[config.mk]
export PLATFORM = ihp-sg13g2
export DESIGN_NAME = pipe_hazard_ctrl_flat
export DESIGN_NICKNAME = d
export VERILOG_FILES = /design/src/rtl/pipe_hazard_ctrl_if.sv /design/src/rtl/pipe_hazard_ctrl.sv /design/src/flat_wrapper.sv
export SDC_FILE = /design/constraint.sdc
export NUM_CORES = 1
export LEC_CHECK = 0
export BUFFER_PORTS_ARGS = -buffer_cell sg13g2_buf_2
export CAP_MARGIN = 20
export CORE_MARGIN = 25
export CORE_UTILIZATION = 45
export DETAILED_ROUTE_END_ITERATION = 8
export PLACE_DENSITY_LB_ADDON = 0.3
export SYNTH_ARGS = -nofsm -noshare
export SYNTH_HDL_FRONTEND = slang
export SYNTH_SLANG_ARGS = --single-unit
export TNS_END_PERCENT = 20
[constraint.sdc]
create_clock -name clk -period 1.7 [get_ports clk]
set_clock_uncertainty 0.15 [all_clocks]
set_input_delay 0.085 -clock clk [delete_from_list [all_inputs] [get_ports clk]]
set_output_delay 0.085 -clock clk [all_outputs]
set_load 0.02 [all_outputs]
[src/rtl/pipe_hazard_ctrl_if.sv]
`default_nettype none
// +----------------------------------------------------------------------------+
// | pipe_hazard_ctrl_if : hazard inputs and stage strobes of the pipeline ctrl |
// | Rev 1.0                                                                    |
// +----------------------------------------------------------------------------+
interface pipe_hazard_ctrl_if #(
   parameter int RA_W  = 5,
   parameter int CNT_W = 32
);
   logic [RA_W-1:0]  id_rs1;
   logic [RA_W-1:0]  id_rs2;
   logic             id_use_rs1;
   logic             id_use_rs2;
   logic             ex_is_load;
   logic [RA_W-1:0]  ex_rd;
   logic             ex_br_taken;
   logic             ex_ebreak;
   logic             mem_req;
   logic             mem_ready;
   logic             resume;
   logic             pc_wen;
   logic             if_id_wen;
   logic             id_ex_wen;
   logic             ex_mem_wen;
   logic             mem_wb_wen;
   logic             if_id_clear;
   logic             id_ex_clear;
   logic             halted;
   logic [CNT_W-1:0] stall_cnt;

   modport master (
      output id_rs1, id_rs2, id_use_rs1, id_use_rs2, ex_is_load, ex_rd,
             ex_br_taken, ex_ebreak, mem_req, mem_ready, resume,
      input  pc_wen, if_id_wen, id_ex_wen, ex_mem_wen, mem_wb_wen,
             if_id_clear, id_ex_clear, halted, stall_cnt
   );

   modport slave (
      input  id_rs1, id_rs2, id_use_rs1, id_use_rs2, ex_is_load, ex_rd,
             ex_br_taken, ex_ebreak, mem_req, mem_ready, resume,
      output pc_wen, if_id_wen, id_ex_wen, ex_mem_wen, mem_wb_wen,
             if_id_clear, id_ex_clear, halted, stall_cnt
   );
endinterface
`default_nettype wire

[src/rtl/pipe_hazard_ctrl.sv]
`default_nettype none
// +----------------------------------------------------------------------------+
// | pipe_hazard_ctrl : stage write-enable / bubble sequencer for 5-stage pipe  |
// | Rev 1.0                                                                    |
// +----------------------------------------------------------------------------+
module pipe_hazard_ctrl #(
   parameter int RA_W  = 5,
   parameter int CNT_W = 32
) (
   input  wire              clk,
   input  wire              rstn,
   pipe_hazard_ctrl_if.slave bus
);
   typedef enum logic [1:0] {
      S_RUN      = 2'd0,
      S_MEM_WAIT = 2'd1,
      S_HALT     = 2'd2
   } state_t;

   localparam logic [CNT_W-1:0] c_cnt_max = '1;

   state_t           r_state, w_state_nxt;
   logic             r_flush_pend, w_flush_pend_nxt;
   logic             r_halted, w_halted_nxt;
   logic [CNT_W-1:0] r_stall_cnt;

   logic w_lu;
   logic w_pc_wen, w_if_id_wen, w_id_ex_wen, w_ex_mem_wen, w_mem_wb_wen;
   logic w_if_id_clear, w_id_ex_clear;

   assign w_lu = bus.ex_is_load && (bus.ex_rd != '0) &&
                 ((bus.id_use_rs1 && (bus.id_rs1 == bus.ex_rd)) ||
                  (bus.id_use_rs2 && (bus.id_rs2 == bus.ex_rd)));

   always_ff @(posedge clk or negedge rstn) begin
      if (!rstn) begin
         r_state      <= S_RUN;
         r_flush_pend <= 1'b0;
         r_halted     <= 1'b0;
         r_stall_cnt  <= '0;
      end else begin
         r_state      <= w_state_nxt;
         r_flush_pend <= w_flush_pend_nxt;
         r_halted     <= w_halted_nxt;
         if (!w_pc_wen && (r_stall_cnt != c_cnt_max))
            r_stall_cnt <= r_stall_cnt + 1'b1;
      end
   end

   always_comb begin
      w_state_nxt      = r_state;
      w_flush_pend_nxt = r_flush_pend;
      w_halted_nxt     = r_halted;
      w_pc_wen         = 1'b1;
      w_if_id_wen      = 1'b1;
      w_id_ex_wen      = 1'b1;
      w_ex_mem_wen     = 1'b1;
      w_mem_wb_wen     = 1'b1;
      w_if_id_clear    = 1'b0;
      w_id_ex_clear    = 1'b0;

      case (r_state)
         S_RUN: begin
            if (bus.mem_req && !bus.mem_ready) begin
               {w_pc_wen, w_if_id_wen, w_id_ex_wen, w_ex_mem_wen, w_mem_wb_wen} = '0;
               w_flush_pend_nxt = bus.ex_br_taken;
               w_state_nxt      = S_MEM_WAIT;
            end else if (bus.ex_ebreak) begin
               w_pc_wen      = 1'b0;
               w_if_id_wen   = 1'b0;
               w_id_ex_clear = 1'b1;
               w_halted_nxt  = 1'b1;
               w_state_nxt   = S_HALT;
            end else if (bus.ex_br_taken) begin
               w_if_id_clear = 1'b1;
               w_id_ex_clear = 1'b1;
            end else if (w_lu) begin
               w_pc_wen      = 1'b0;
               w_if_id_wen   = 1'b0;
               w_id_ex_clear = 1'b1;
            end
         end
         S_MEM_WAIT: begin
            if (!bus.mem_ready) begin
               {w_pc_wen, w_if_id_wen, w_id_ex_wen, w_ex_mem_wen, w_mem_wb_wen} = '0;
               w_flush_pend_nxt = r_flush_pend || bus.ex_br_taken;
            end else begin
               // A branch seen during the stall takes effect in the release cycle.
               if (r_flush_pend || bus.ex_br_taken) begin
                  w_if_id_clear = 1'b1;
                  w_id_ex_clear = 1'b1;
               end else if (w_lu) begin
                  w_pc_wen      = 1'b0;
                  w_if_id_wen   = 1'b0;
                  w_id_ex_clear = 1'b1;
               end
               w_flush_pend_nxt = 1'b0;
               w_state_nxt      = S_RUN;
            end
         end
         S_HALT: begin
            w_pc_wen      = 1'b0;
            w_if_id_wen   = 1'b0;
            w_id_ex_clear = 1'b1;
            if (bus.resume) begin
               w_halted_nxt = 1'b0;
               w_state_nxt  = S_RUN;
            end
         end
         default: begin
            w_state_nxt = S_RUN;
         end
      endcase
   end

   assign bus.pc_wen      = w_pc_wen;
   assign bus.if_id_wen   = w_if_id_wen;
   assign bus.id_ex_wen   = w_id_ex_wen;
   assign bus.ex_mem_wen  = w_ex_mem_wen;
   assign bus.mem_wb_wen  = w_mem_wb_wen;
   assign bus.if_id_clear = w_if_id_clear;
   assign bus.id_ex_clear = w_id_ex_clear;
   assign bus.halted      = r_halted;
   assign bus.stall_cnt   = r_stall_cnt;
endmodule
`default_nettype wire

[src/flat_wrapper.sv]
// flat-port wrapper written by rule: the top's interface ports become plain ports
module pipe_hazard_ctrl_flat 
#(
   parameter int RA_W  = 5,
   parameter int CNT_W = 32
)
  (clk, rstn, bus_id_rs1, bus_id_rs2, bus_id_use_rs1, bus_id_use_rs2, bus_ex_is_load, bus_ex_rd, bus_ex_br_taken, bus_ex_ebreak, bus_mem_req, bus_mem_ready, bus_resume, bus_pc_wen, bus_if_id_wen, bus_id_ex_wen, bus_ex_mem_wen, bus_mem_wb_wen, bus_if_id_clear, bus_id_ex_clear, bus_halted, bus_stall_cnt);
  pipe_hazard_ctrl_if #(.RA_W(RA_W), .CNT_W(CNT_W)) bus_i ();
  input  wire clk;
  input  wire rstn;
  input wire logic [$bits(bus_i.id_rs1)-1:0] bus_id_rs1;
  input wire logic [$bits(bus_i.id_rs2)-1:0] bus_id_rs2;
  input wire logic [$bits(bus_i.id_use_rs1)-1:0] bus_id_use_rs1;
  input wire logic [$bits(bus_i.id_use_rs2)-1:0] bus_id_use_rs2;
  input wire logic [$bits(bus_i.ex_is_load)-1:0] bus_ex_is_load;
  input wire logic [$bits(bus_i.ex_rd)-1:0] bus_ex_rd;
  input wire logic [$bits(bus_i.ex_br_taken)-1:0] bus_ex_br_taken;
  input wire logic [$bits(bus_i.ex_ebreak)-1:0] bus_ex_ebreak;
  input wire logic [$bits(bus_i.mem_req)-1:0] bus_mem_req;
  input wire logic [$bits(bus_i.mem_ready)-1:0] bus_mem_ready;
  input wire logic [$bits(bus_i.resume)-1:0] bus_resume;
  output wire logic [$bits(bus_i.pc_wen)-1:0] bus_pc_wen;
  output wire logic [$bits(bus_i.if_id_wen)-1:0] bus_if_id_wen;
  output wire logic [$bits(bus_i.id_ex_wen)-1:0] bus_id_ex_wen;
  output wire logic [$bits(bus_i.ex_mem_wen)-1:0] bus_ex_mem_wen;
  output wire logic [$bits(bus_i.mem_wb_wen)-1:0] bus_mem_wb_wen;
  output wire logic [$bits(bus_i.if_id_clear)-1:0] bus_if_id_clear;
  output wire logic [$bits(bus_i.id_ex_clear)-1:0] bus_id_ex_clear;
  output wire logic [$bits(bus_i.halted)-1:0] bus_halted;
  output wire logic [$bits(bus_i.stall_cnt)-1:0] bus_stall_cnt;
  assign bus_i.id_rs1 = bus_id_rs1;
  assign bus_i.id_rs2 = bus_id_rs2;
  assign bus_i.id_use_rs1 = bus_id_use_rs1;
  assign bus_i.id_use_rs2 = bus_id_use_rs2;
  assign bus_i.ex_is_load = bus_ex_is_load;
  assign bus_i.ex_rd = bus_ex_rd;
  assign bus_i.ex_br_taken = bus_ex_br_taken;
  assign bus_i.ex_ebreak = bus_ex_ebreak;
  assign bus_i.mem_req = bus_mem_req;
  assign bus_i.mem_ready = bus_mem_ready;
  assign bus_i.resume = bus_resume;
  assign bus_pc_wen = bus_i.pc_wen;
  assign bus_if_id_wen = bus_i.if_id_wen;
  assign bus_id_ex_wen = bus_i.id_ex_wen;
  assign bus_ex_mem_wen = bus_i.ex_mem_wen;
  assign bus_mem_wb_wen = bus_i.mem_wb_wen;
  assign bus_if_id_clear = bus_i.if_id_clear;
  assign bus_id_ex_clear = bus_i.id_ex_clear;
  assign bus_halted = bus_i.halted;
  assign bus_stall_cnt = bus_i.stall_cnt;
  pipe_hazard_ctrl #(.RA_W(RA_W), .CNT_W(CNT_W)) u_core (.clk(clk), .rstn(rstn), .bus(bus_i));
endmodule
==> Word level (Yosys, flattened, before mapping) <==
Index checks and enable logic that the tools add are counted.
{ "totals": {"reg_bits": 36, "input_bits": 25, "out_inout_bits": 40, "elab_cells": 68} }
{ "op_classes": {"add_sub_neg": 1, "eq_ne": 11, "mux": 35, "reduce_logical": 17} }
{ "op_table": {"columns": ["cell", "n"], "rows": [
  ["$add A32 B1 Y32 const B", 1],
  ["$ne A32 B32 Y1 const B", 1],
  ["$mux W1", 24],
  ["$eq A5 B5 Y1", 2],
  ["$mux W2", 4],
  ["$ne A2 B2 Y1 const B", 4],
  ["$pmux W1 S2", 4],
  ["$logic_and A1 B1 Y1", 6],
  ["$pmux W1 S3", 2],
  ["$pmux W2 S3", 1],
  ["$reduce_bool A5 Y1", 1],
  ["$reduce_and A4 Y1", 1],
  ["$reduce_bool A2 Y1", 2],
  ["$ne A3 B2 Y1 const B", 1],
  ["$reduce_and A3 Y1", 1],
  ["$eq A2 B1 Y1 const B", 1],
  ["$eq A2 B2 Y1 const B", 1],
  ["$logic_not A1 Y1", 2],
  ["$logic_not A2 Y1", 1],
  ["$logic_or A1 B1 Y1", 2],
  ["$ne A2 B1 Y1 const B", 1],
  ["$reduce_and A2 Y1", 1]
]} }

==> Logic depth before layout (Yosys ltp) <==
Gate-level depths: netlist of the first run.
{ "depth": {"word_depth": 11, "ltp_mapped": 9, "depth_no_buf": 6} }

==> Worst setup path before layout of the first run <==
No wires, ideal clock.
{ "synth_timing": {"path_type": "register to register", "start": "register u_core.r_stall_cnt[7] (netlist: u_core.bus.stall_cnt[7])", "end": "register u_core.r_stall_cnt[3] (netlist: u_core.bus.stall_cnt[3])", "setup_time_ns": 0.128, "arrival_ns": 1.276, "t_required_ns": 1.422, "setup_slack_ns": 0.146, "stages_incl_launch_ff": 8, "n_path_buf": 1, "synth_period_minus_slack_ns": 1.554, "path_cell_list": "dfrbpq_1 > and4_1 > buf_2 > nand4_1 > nor4_2 > inv_1 > nand4_1 > xnor2_1"} }
{ "synth_between": {"elab_chain_len": 2} }
{ "synth_lines": {"columns": ["element", "line_no", "rtl"], "rows": [
  ["start, declared", "pipe_hazard_ctrl.sv:25", "logic [CNT_W-1:0] r_stall_cnt;"],
  ["start signal, assigned", "pipe_hazard_ctrl.sv:46", "r_stall_cnt <= r_stall_cnt + 1'b1;"],
  ["$ne A32 B32 Y1", "pipe_hazard_ctrl.sv:45", "if (!w_pc_wen && (r_stall_cnt != c_cnt_max))"],
  ["$logic_and A1 B1 Y1", "pipe_hazard_ctrl.sv:45", null]
]} }
No other way between the ends.
A chain may end at the register's enable or synchronous reset.

==> Worst setup path in the final report of the first run <==
{ "layout_timing": {"start": "register u_core.r_stall_cnt[7] (netlist: u_core.bus.stall_cnt[7])", "end": "register u_core.r_stall_cnt[18] (netlist: u_core.bus.stall_cnt[18])"} }
{ "layout_between": {"elab_chain_len": 2, "word_cells_on_any_way": 3, "cone_classes": "1 x add/sub; 1 x eq/ne; 1 x reduce/logical"} }
{ "layout_lines": {"columns": ["element"], "rows": [
  ["parallel branches: the longest is 2 deep, another holds $add A32 B1 Y32"]
]} }
Several ways; the timed one is not identified.

==> impl_metrics.py, run 1 <==
metrics = {
    "power_and_ir_drop": {
        "ir_worst_vdd_mv": 4.984,
        "p_leak_nw": 220.7,
        "switching_share_pct": 22.14,
        "comb_power_share_pct": 18.1,
        "clockPowerShare_pct": 19.0,
        "p_switching_uw": 465.8,
        "power.total_mw": 2.104,
        "p_per_area_nw_per_um2": 460.5,
        "power.internal_mw": 1.638,
        "seqPwrFrac_pct": 62.9,
    },
    "routing": {
        "avgViaCountPerCell": 5.731,
        "wl_metal2_mm": 4.588,
        "avgRoutedWirePerCell_um": 24.88,
        "dr.first_iter.drc_count": 100,
        "wl_metal3_mm": 2.990,
        "wl_metal4_um": 83,
        "vias": 1765,
        "routed_wl_mm": 7.662,
        "detail-route-antenna-nets": 0,
        "drc": 0,
        "first_pass_iters": 4,
    },
    "sta": {
        "fmaxAchievable_ghz": 0.6358,
        "setup_violations": 0,
        "slew_headroom_pct": 90.09,
        "fin_crit_ns": 1.573,
        "finalCritPeriodShare_pct": 92.52,
        "tns_ns": 0,
        "finalHoldViolCount": 0,
        "drv_fanout": 0,
        "slew_viol_final": 0,
        "whs_ns": 0.01899,
        "worstMarginPinSlew_ns": 0.2484,
        "rsz0062_at_grt": "false",
    },
    "setup_path": {
        "startpoint_type": "flop",
        "cp.arrival_ns": 1.52,
        "worst_r2r_endpoint": "u_core.bus.stall_cnt[18]$_DFFE_PN0P_",
        "critPathRequiredTime_ns": 1.65,
        "critPathMaxFanout": 6,
        "critPathKind": "flop to flop",
        "end_kind": "flop",
        "reg2reg_setup_slack_ns": 0.13,
        "timing.rr.start": "u_core.bus.stall_cnt[7]$_DFFE_PN0P_",
        "rr_worst_depth": 7,
    },
    "status": {
        "status": "completed",
    },
    "floorplan": {
        "initial_core_util_pct": 46.91,
        "io_pins": 65,
        "die_area_um2": 19590,
        "rows": 23,
        "n_tap_cell": 0,
        "core_um2": 7762,
        "fp.dieW_um": 140.0,
        "die_h_um": 140.0,
    },
    "global_route": {
        "antenna_found_initial": 0,
        "grt_first_pass_wirelength_mm": 12.15,
        "grt-ovfl-total": 0,
        "grt_pass1_vias": 1819,
        "grtUsageTotal_pct": 5.660,
        "grt_max_degree": 9,
    },
    "synthesis": {
        "ys_seq_area_share_pct": 48.43,
        "netlist.area_leader.share_pct": 48.43,
        "synth_area_leaders": "dfrbpq_1 (48%), xnor2_1 (12%), nand3_1 (6.5%), nand4_1 (3.6%), xor2_1 (3.2%)",
        "ys_ff_latch": 36,
        "syn_nets": 237,
        "syn_inst": 212,
        "post-synth-top-area-cell": "dfrbpq_1",
        "synth_warnings": 1,
        "ys_types": 30,
        "syn_area_per_cell_um2": 17.18,
        "synth_area_um2": 3642,
    },
    "clock_network": {
        "cts_root_buffer": "buf_4",
        "cts_sinks": 36,
        "clockBufferDepth": 2,
        "cts_buffers": 9,
        "cts.repair.resized": 0,
        "h-tree-depth": 3,
        "cts_tree": "done",
        "cts.clk_slew.worst_paths_ns": 0.04,
        "clock_latency_ns": 0.23,
    },
    "finish": {
        "syn2layout_area_growth_pct": 25.46,
        "nets": 331,
        "fin_area_um2": 4569,
        "utilization_pct": 58.86,
        "drive_gt1_share_pct": 26.62,
        "antennaDiodeCount": 0,
    },
    "min_path": {
        "hold_end": "u_core.r_state[0]$_DFFE_PN0P_",
        "min_from": "bus_mem_req",
        "min_path_cells": 4,
        "worstHoldPathType": "primary input to flop",
    },
    "placement": {
        "numPortBuffers": 64,
        "dp_hpwl_mm": 6.291,
        "globalplace.congestion": 0.5106,
        "placed_area_um2": 4320,
    },
    "run": {
        "drv_cap": 0,
    },
}
==> cells in the mapped netlist (all sizes together) <==
cell / number
and4: 3
nor4: 6
nand2: 13
nor2: 7
or2: 4
a21oi: 6
o21ai: 8
nand4: 12
or3: 1
a21o: 1
a221oi: 2
and2: 11
and3: 4
or4: 1
nor2b: 3
nand2b: 4
dfrbpq: 36
nand3b: 3
xnor2: 30
mux2: 2
inv: 8
a22oi: 2
buf: 9
xor2: 8
nand3: 26
nor3: 2
==> kinds of logic after synthesis <==
family	synth area share [%]
and+or+nand+nor	27.11
xor gates and xnor gates	15.15
DFF	48.43
AOI/OAI and AO/OA	5.230
buffers and inverters	3.089
muxes	0.9965
==> critical path, cell delays in order, from the launching register on <==
cell and delay (ns):
dfrbpq_1 0.22, and4_1 0.24, nand4_1 0.17, buf_1 0.13
nor3_2 0.15, buf_2 0.15, nand3_1 0.11, xnor2_1 0.12
==> cell type report <==
cell class / instances / area (um2)
flip-flops and latches: 36 / 1764
multi-input cells: 159 / 1765
fillers: 443 / 3193
clock buffers: 9 / 130.6
repair buffers: 92 / 843.7
inverters: 8 / 43.55
clock inverters: 4 / 21.77
==> metrics by stage <==
| step | setup WS [ns] | instances |
|---|---|---|
| floorplan | 0.1461 | 212 |
| global placement | 0.1686 | 288 |
| detailed placement | 0.1243 | 288 |
| CTS | 0.1019 | 306 |
| global route | 0.002718 | 308 |
| finish | 0.1272 | 308 |
==> power by group through the flow <==
stage                     clock network [mW]  registers, mW  logic (mW)
after global placement                     0           1.34       0.369
after global routing                   0.455           1.33       0.425
after CTS                              0.413           1.32       0.388
after detailed placement                   0           1.34       0.375
final                                  0.400           1.32       0.381
after floorplan                            0           1.37       0.166
==> worst max-delay path by stage <==
stage | from | end | slack, ns | cells past startpoint
4_1_cts | u_core.bus.stall_cnt[7]$_DFFE_PN0P_ | u_core.bus.stall_cnt[18]$_DFFE_PN0P_ | 0.10 | 7
3_3_place_gp | bus_ex_rd[3] | u_core.bus.stall_cnt[25]$_DFFE_PN0P_ | 0.17 | 9
6_report | u_core.bus.stall_cnt[7]$_DFFE_PN0P_ | u_core.bus.stall_cnt[18]$_DFFE_PN0P_ | 0.13 | 7
5_1_grt | bus_mem_ready | u_core.bus.stall_cnt[15]$_DFFE_PN0P_ | 0.003 | 10
3_5_place_dp | u_core.bus.stall_cnt[7]$_DFFE_PN0P_ | u_core.bus.stall_cnt[6]$_DFFE_PN0P_ | 0.12 | 7
2_1_floorplan | u_core.bus.stall_cnt[7]$_DFFE_PN0P_ | u_core.bus.stall_cnt[3]$_DFFE_PN0P_ | 0.15 | 7
==> layout by cell type, fill, tap and decap left out, drive strengths merged, types with 3 or more instances in the layout <==
master	count
buf	96
or2	4
and2	11
xnor2	30
nand3b	3
nor2b	3
dfrbpq	36
nand2	13
nand4	12
nor2	7
and3	4
xor2	8
nor4	6
inv	12
a21oi	6
o21ai	8
and4	3
dlygate4sd3	5
nand2b	4
nand3	26
==> sequential cells by signal (all words and copies together) (netlist names) <==
register	count
u_core.bus.stall_cnt	32
u_core.r_state	2
u_core.bus.halted	1
u_core.r_flush_pend	1
==> timing repair <==
action,4_1_cts,5_1_grt
hold buffers,5,0
endpoints found under the hold margin,9,0
setup endpoints to repair,0,8
setup buffers,0,2
==> metal layers <==
| layer | global-route usage, % | vias up | share of wire, % |
|---|---|---|---|
| Metal1 | - | 962 | - |
| Metal2 | 15.84 | 786 | 60 |
| Metal3 | 7.773 | 17 | 39 |
| Metal4 | 0 | 0 | 1.1 |
| Metal5 | 0 | - | 0 |
Note: power is estimated with default switching activity, not from simulation.
==> inputs of run 2 (changes only) <==
--- a/config.mk
+++ b/config.mk
@@ -10,6 +10,7 @@
 export CORE_MARGIN = 25
 export CORE_UTILIZATION = 45
 export DETAILED_ROUTE_END_ITERATION = 8
+export GPL_TIMING_DRIVEN = 0
 export PLACE_DENSITY_LB_ADDON = 0.3
 export SYNTH_ARGS = -nofsm -noshare
 export SYNTH_HDL_FRONTEND = slang
==> run 2 against run 1 <==
Compared with the run above:
- sequential cell count did not move
- core utilization rose by 2.2 points
- via count rose by 3.7%
- clock-buffer cell count did not move
- register-to-register slack got worse by 0.02 ns
- cell count rose by 2.3%
- critical endpoint is now u_core.bus.stall_cnt[13]$_DFFE_PN0P_
- largest cell class unchanged
- highest routed layer unchanged
==> impl_metrics.py, run 2 (synthesis gave the netlist of run 1 again) <==
metrics = {
    "finish": {
        "nets": 338,
        "multi_input_area_um2": 1787,
        "antennaDiodeCount": 0,
        "layout.cells.non_filler": 315,
        "mostFrequentLayoutCell": "buf_2",
        "largest_reg_flops": 32,
        "final_cell_mix": "buf_2 (70), dfrbpq_1 (34), xnor2_1 (30), nand3_1 (26), buf_1 (17)",
        "regArea_um2": 1767,
        "syn2layout_area_growth_pct": 30.09,
        "utilization_pct": 61.03,
        "final.fill_count": 431,
        "drive_gt1_share_pct": 30.79,
    },
    "power_and_ir_drop": {
        "p_switching_uw": 483.3,
        "p_per_area_nw_per_um2": 456.5,
        "power.internal_mw": 1.679,
        "ir_worst_vdd_mv": 4.097,
        "p_leak_nw": 213.4,
        "switching_share_pct": 22.35,
        "comb_power_share_pct": 20.2,
        "clockPowerShare_pct": 18.4,
        "seqPwrFrac_pct": 61.4,
    },
    "setup_path": {
        "critPathRequiredTime_ns": 1.65,
        "critPathMaxFanout": 8,
        "cpPeakStageDelay_ns": 0.36,
        "timing.rr.start": "u_core.bus.stall_cnt[7]$_DFFE_PN0P_",
        "critPathKind": "primary input to flop",
        "worst_r2r_endpoint": "u_core.bus.stall_cnt[30]$_DFFE_PN0P_",
        "cp_cell_sequence": "dlygate4sd3_1 -> buf_4 -> nand2b_2 -> nand3_1 -> nand3b_1 -> o21ai_1 -> buf_2 -> buf_1 -> buf_2 -> buf_8 -> nand4_1 -> xnor2_1",
        "cp_top_family": "buffers and inverters",
        "startpoint_type": "primary input",
        "reg2reg_setup_slack_ns": 0.11,
        "end_kind": "flop",
        "crit_buf_inv": 6,
        "rr_worst_depth": 7,
        "cp.arrival_ns": 1.56,
        "slowest_stage": "dlygate4sd3_1",
        "cpMostUsedCell": "buf_2",
    },
    "routing": {
        "vias": 1831,
        "dr.first_iter.drc_count": 174,
        "first_pass_iters": 4,
        "avgRoutedWirePerCell_um": 26.54,
        "drc": 0,
        "detail-route-antenna-nets": 0,
        "avgViaCountPerCell": 5.813,
        "routed_wl_mm": 8.359,
    },
    "clock_network": {
        "cts.clk_slew.worst_paths_ns": 0.04,
        "cts_tree": "done",
        "clockBufferDepth": 2,
        "h-tree-depth": 3,
        "cts_root_buffer": "buf_4",
        "clock_latency_ns": 0.22,
        "cts_buffers": 9,
        "cts_sinks": 36,
    },
    "sta": {
        "setup_violations": 0,
        "rsz0062_at_grt": "false",
        "drv_fanout": 0,
        "finalHoldViolCount": 0,
        "slew_headroom_pct": 90.68,
        "fin_crit_ns": 1.610,
        "tns_ns": 0,
        "worstMarginPinSlew_ns": 0.2336,
        "finalCritPeriodShare_pct": 94.73,
        "fmaxAchievable_ghz": 0.6209,
        "slew_viol_final": 0,
    },
    "global_route": {
        "grt-ovfl-total": 0,
        "grt_pass1_vias": 1863,
        "grtUsageTotal_pct": 5.901,
        "antenna_found_initial": 0,
        "grt_first_pass_wirelength_mm": 12.54,
        "grt_max_degree": 9,
    },
    "floorplan": {
        "rows": 23,
        "core_um2": 7762,
        "die_h_um": 140.0,
        "die_area_um2": 19590,
        "n_tap_cell": 0,
        "fp.dieW_um": 140.0,
        "initial_core_util_pct": 46.91,
        "io_pins": 65,
    },
    "status": {
        "status": "completed",
    },
    "placement": {
        "globalplace.congestion": 0.5094,
        "dp_hpwl_mm": 6.365,
        "numPortBuffers": 64,
        "dp.cells": 288,
    },
    "min_path": {
        "worstHoldPathType": "primary input to async pin",
    },
    "run": {
        "drv_cap": 0,
    },
}
==> run 2: changes by cell type in the layout (fill, tap and decap cells not counted), moves of 2 or more <==
cell,before,now
dfrbpq_2,0,2
buf_8,0,5
buf_4,10,12
buf_2,68,70
dfrbpq_1,36,34
==> run 2: how the worst max path moves through the flow <==
stage                                              from                              endpoint  slack, ns  cells after the start
detailed placement  u_core.bus.stall_cnt[7]$_DFFE_PN0P_  u_core.bus.stall_cnt[18]$_DFFE_PN0P_      -0.12                      8
CTS                                       bus_mem_ready                            bus_pc_wen       0.02                     12
global placement    u_core.bus.stall_cnt[5]$_DFFE_PN0P_  u_core.bus.stall_cnt[19]$_DFFE_PN0P_      -0.06                      7
finish                                    bus_mem_ready  u_core.bus.stall_cnt[13]$_DFFE_PN0P_       0.09                     12
floorplan           u_core.bus.stall_cnt[7]$_DFFE_PN0P_   u_core.bus.stall_cnt[3]$_DFFE_PN0P_       0.15                      7
global route                              bus_mem_ready  u_core.bus.stall_cnt[10]$_DFFE_PN0P_      0.007                     12
==> run 2: repair_timing <==
item	CTS	global route
setup endpoints to repair	30	24
hold endpoints to repair	4	0
setup buffers	8	3
pin swaps	1	3
resized for setup	8	20
hold buffers	4	0
==> run 2: layout make-up <==
type,count,share of cell area [%]
buffer,8,1.762
clock buffer,9,2.758
clock inverter,4,0.4596
inverter,8,0.9575
multi-input combinational,159,37.72
sequential,36,37.30
timing repair buffer,91,19.03
==> run 2: per-stage QoR <==
stage	instance area (um2)	setup WS, ns	power, mW	hold WS, ns
6_report	4737	0.08956	2.163	0.01932
5_1_grt	4737	0.006597	2.268	0.01999
4_1_cts	4612	0.01756	2.147	0.006191
3_5_place_dp	4309	-0.1243	1.720	0.1316
3_3_place_gp	4222	-0.05681	1.697	0.1301
2_1_floorplan	3642	0.1461	1.537	0.01769
==> run 2: power by group through the flow <==
stage / Sequential, mW / Clock [mW] / Combinational (mW)
after floorplan: 1.37 / 0 / 0.166
after global placement: 1.34 / 0 / 0.360
after detailed placement: 1.34 / 0 / 0.382
after CTS: 1.33 / 0.410 / 0.411
after global routing: 1.34 / 0.448 / 0.484
final: 1.33 / 0.399 / 0.437
==> run 2: per-layer routing <==
layer | up-vias | GRT usage, % | wire [um]
Metal1 | 971 | - | -
Metal3 | 42 | 8.207 | 3228
Metal4 | 0 | 0 | 191
Metal2 | 818 | 16.38 | 4940
Metal5 | - | 0 | 0
==> inputs of run 3 (changes only) <==
--- a/config.mk
+++ b/config.mk
@@ -5,13 +5,13 @@
 export SDC_FILE = /design/constraint.sdc
 export NUM_CORES = 1
 export LEC_CHECK = 0
-export BUFFER_PORTS_ARGS = -buffer_cell sg13g2_buf_2
+export BUFFER_PORTS_ARGS = -buffer_cell sg13g2_buf_4
 export CAP_MARGIN = 20
-export CORE_MARGIN = 25
+export CORE_MARGIN = 30
 export CORE_UTILIZATION = 45
 export DETAILED_ROUTE_END_ITERATION = 8
 export GPL_TIMING_DRIVEN = 0
-export PLACE_DENSITY_LB_ADDON = 0.3
+export PLACE_DENSITY_LB_ADDON = 0.25
 export SYNTH_ARGS = -nofsm -noshare
 export SYNTH_HDL_FRONTEND = slang
 export SYNTH_SLANG_ARGS = --single-unit
==> run 3 against run 2 <==
Compared with the run above:
- final area increased by 6.9%
- global-route usage decreased by 0.55 points
- sequential share of layout area decreased by 2.3 points
- via count increased by 0.22%
- register-to-register slack got worse by 0.02 ns
- largest cell class is now flip-flops and latches
==> impl_metrics.py, run 3 (synthesis gave the netlist of run 1 again) <==
metrics = {
    "setup_path": {
        "cp.arrival_ns": 1.56,
        "slowest_stage": "dfrbpq_2",
        "end_kind": "flop",
        "crit_buf_inv": 6,
        "critPathKind": "flop to flop",
        "cp_cell_sequence": "buf_2 -> buf_8 -> a22oi_1 -> nand3b_1 -> o21ai_1 -> buf_2 -> buf_1 -> buf_1 -> buf_8 -> nand3_1 -> xnor2_1",
        "startpoint_type": "flop",
        "cp_top_family": "buffers and inverters",
        "critPathRequiredTime_ns": 1.64,
        "reg2reg_setup_slack_ns": 0.09,
        "cpPeakStageDelay_ns": 0.19,
        "critPathMaxFanout": 8,
    },
    "placement": {
        "globalplace.congestion": 0.4953,
        "dp_hpwl_mm": 6.763,
        "preCtsSetupSlack_ns": -0.1476,
        "numPortBuffers": 64,
        "placed_area_um2": 4658,
    },
    "power_and_ir_drop": {
        "power.total_mw": 2.221,
        "ir_worst_vdd_mv": 3.816,
        "p_leak_nw": 205.8,
        "p_per_area_nw_per_um2": 438.5,
    },
    "sta": {
        "finalHoldViolCount": 0,
        "slew_headroom_pct": 90.77,
        "drv_fanout": 0,
        "setup_violations": 0,
        "fmaxAchievable_ghz": 0.6194,
        "slew_viol_final": 0,
        "fin_crit_ns": 1.614,
        "setup_slack_ns": 0.08558,
        "rsz0062_at_grt": "false",
        "finalCritPeriodShare_pct": 94.97,
        "worstMarginPinSlew_ns": 0.2314,
    },
    "clock_network": {
        "clockBufferDepth": 2,
        "cts_tree": "done",
        "cts_root_buffer": "buf_4",
        "h-tree-depth": 3,
        "cts.clk_slew.worst_paths_ns": 0.04,
        "cts_buffers": 9,
        "cts_sinks": 36,
        "clock_latency_ns": 0.22,
    },
    "routing": {
        "wl_metal4_um": 200,
        "vias": 1835,
        "routed_wl_mm": 8.478,
        "avgViaCountPerCell": 5.807,
        "drc": 0,
        "avgRoutedWirePerCell_um": 26.83,
        "wl_metal2_mm": 4.888,
        "dr.first_iter.drc_count": 98,
        "first_pass_iters": 4,
        "wl_metal3_mm": 3.389,
        "detail-route-antenna-nets": 0,
    },
    "finish": {
        "drive_gt1_share_pct": 30.70,
        "largest_reg_flops": 32,
        "utilization_pct": 65.26,
        "final_cell_mix": "buf_4 (75), dfrbpq_1 (31), xnor2_1 (30), nand3_1 (26), buf_1 (18)",
        "mostFrequentLayoutCell": "buf_4",
        "fin_area_um2": 5066,
        "syn2layout_area_growth_pct": 39.11,
        "antennaDiodeCount": 0,
        "nets": 339,
    },
    "floorplan": {
        "die_area_um2": 22490,
        "core_um2": 7762,
        "initial_core_util_pct": 46.91,
        "rows": 23,
        "fp.dieW_um": 150.0,
        "io_pins": 65,
        "die_h_um": 150.0,
        "n_tap_cell": 0,
    },
    "min_path": {
        "worstHoldPathType": "primary input to flop",
    },
    "global_route": {
        "grtUsageTotal_pct": 5.353,
        "grt_max_degree": 9,
        "antenna_found_initial": 0,
        "grt_first_pass_wirelength_mm": 12.97,
        "grt_pass1_vias": 1853,
        "grt-ovfl-total": 0,
    },
    "run": {
        "drv_cap": 0,
    },
    "status": {
        "status": "completed",
    },
}
==> run 3: changes by cell type in the layout (fill, tap and decap cells not counted), moves of 3 or more <==
cell	previous run	this run
dfrbpq_1	34	31
buf_2	70	7
dfrbpq_2	2	5
buf_4	12	75
==> run 3: layout make-up <==
class | count | area [um2]
fill | 398 | 2696
sequential | 36 | 1773
multi-input combinational | 159 | 1767
timing repair buffer | 91 | 1239
clock buffer | 9 | 130.6
buffer | 9 | 88.91
inverter | 8 | 45.36
clock inverter | 4 | 21.77
==> run 3: routing by layer <==
layer	GRT usage, %	share of wire [%]	vias up
Metal4	0	2.4	0
Metal1	-	-	980
Metal3	8.008	40	31
Metal5	0	0	-
Metal2	14.09	58	824
==> run 3: tightest hold or removal path, stage by stage <==
cell    delay, ns
buf_4        0.06
inv_1        0.04
a21o_1       0.11
nor2_1       0.05
==> run 3: repair_timing <==
item / 4_1_cts / 5_1_grt
setup endpoints to repair: 30 / 20
pin swaps: 1 / 4
setup buffers: 7 / 3
hold buffers: 5 / 0
hold endpoints to repair: 4 / 0
resized for setup: 10 / 15
==> run 3: power breakdown <==
part	switching, mW	total [mW]	internal, mW
registers	0.0640	1.33	1.27
clock network	0.194	0.395	0.201
logic	0.228	0.492	0.263
==> run 3: path summary, 6_finish.rpt <==
kind,depth (start not counted),to,from
max,11,u_core.bus.stall_cnt[24]$_DFFE_PN0P_,u_core.r_state[0]$_DFFE_PN0P_
min,4,u_core.r_state[0]$_DFFE_PN0P_,bus_mem_req
max reg2reg,11,u_core.bus.stall_cnt[24]$_DFFE_PN0P_,u_core.r_state[0]$_DFFE_PN0P_
min reg2reg,1,u_core.bus.stall_cnt[7]$_DFFE_PN0P_,u_core.bus.stall_cnt[7]$_DFFE_PN0P_
max in group asynchronous,3,u_core.bus.stall_cnt[8]$_DFFE_PN0P_,rstn
min in group asynchronous,2,u_core.bus.stall_cnt[22]$_DFFE_PN0P_,rstn
==> run 3: stage by stage <==
step,hold slack [ns],TNS (ns),std cells
5_1_grt,0.01399,0,316
2_1_floorplan,0.01769,0,212
6_report,0.02068,0,316
4_1_cts,0.009682,0,313
3_5_place_dp,0.1244,-3.072,288
3_3_place_gp,0.1305,-1.865,276
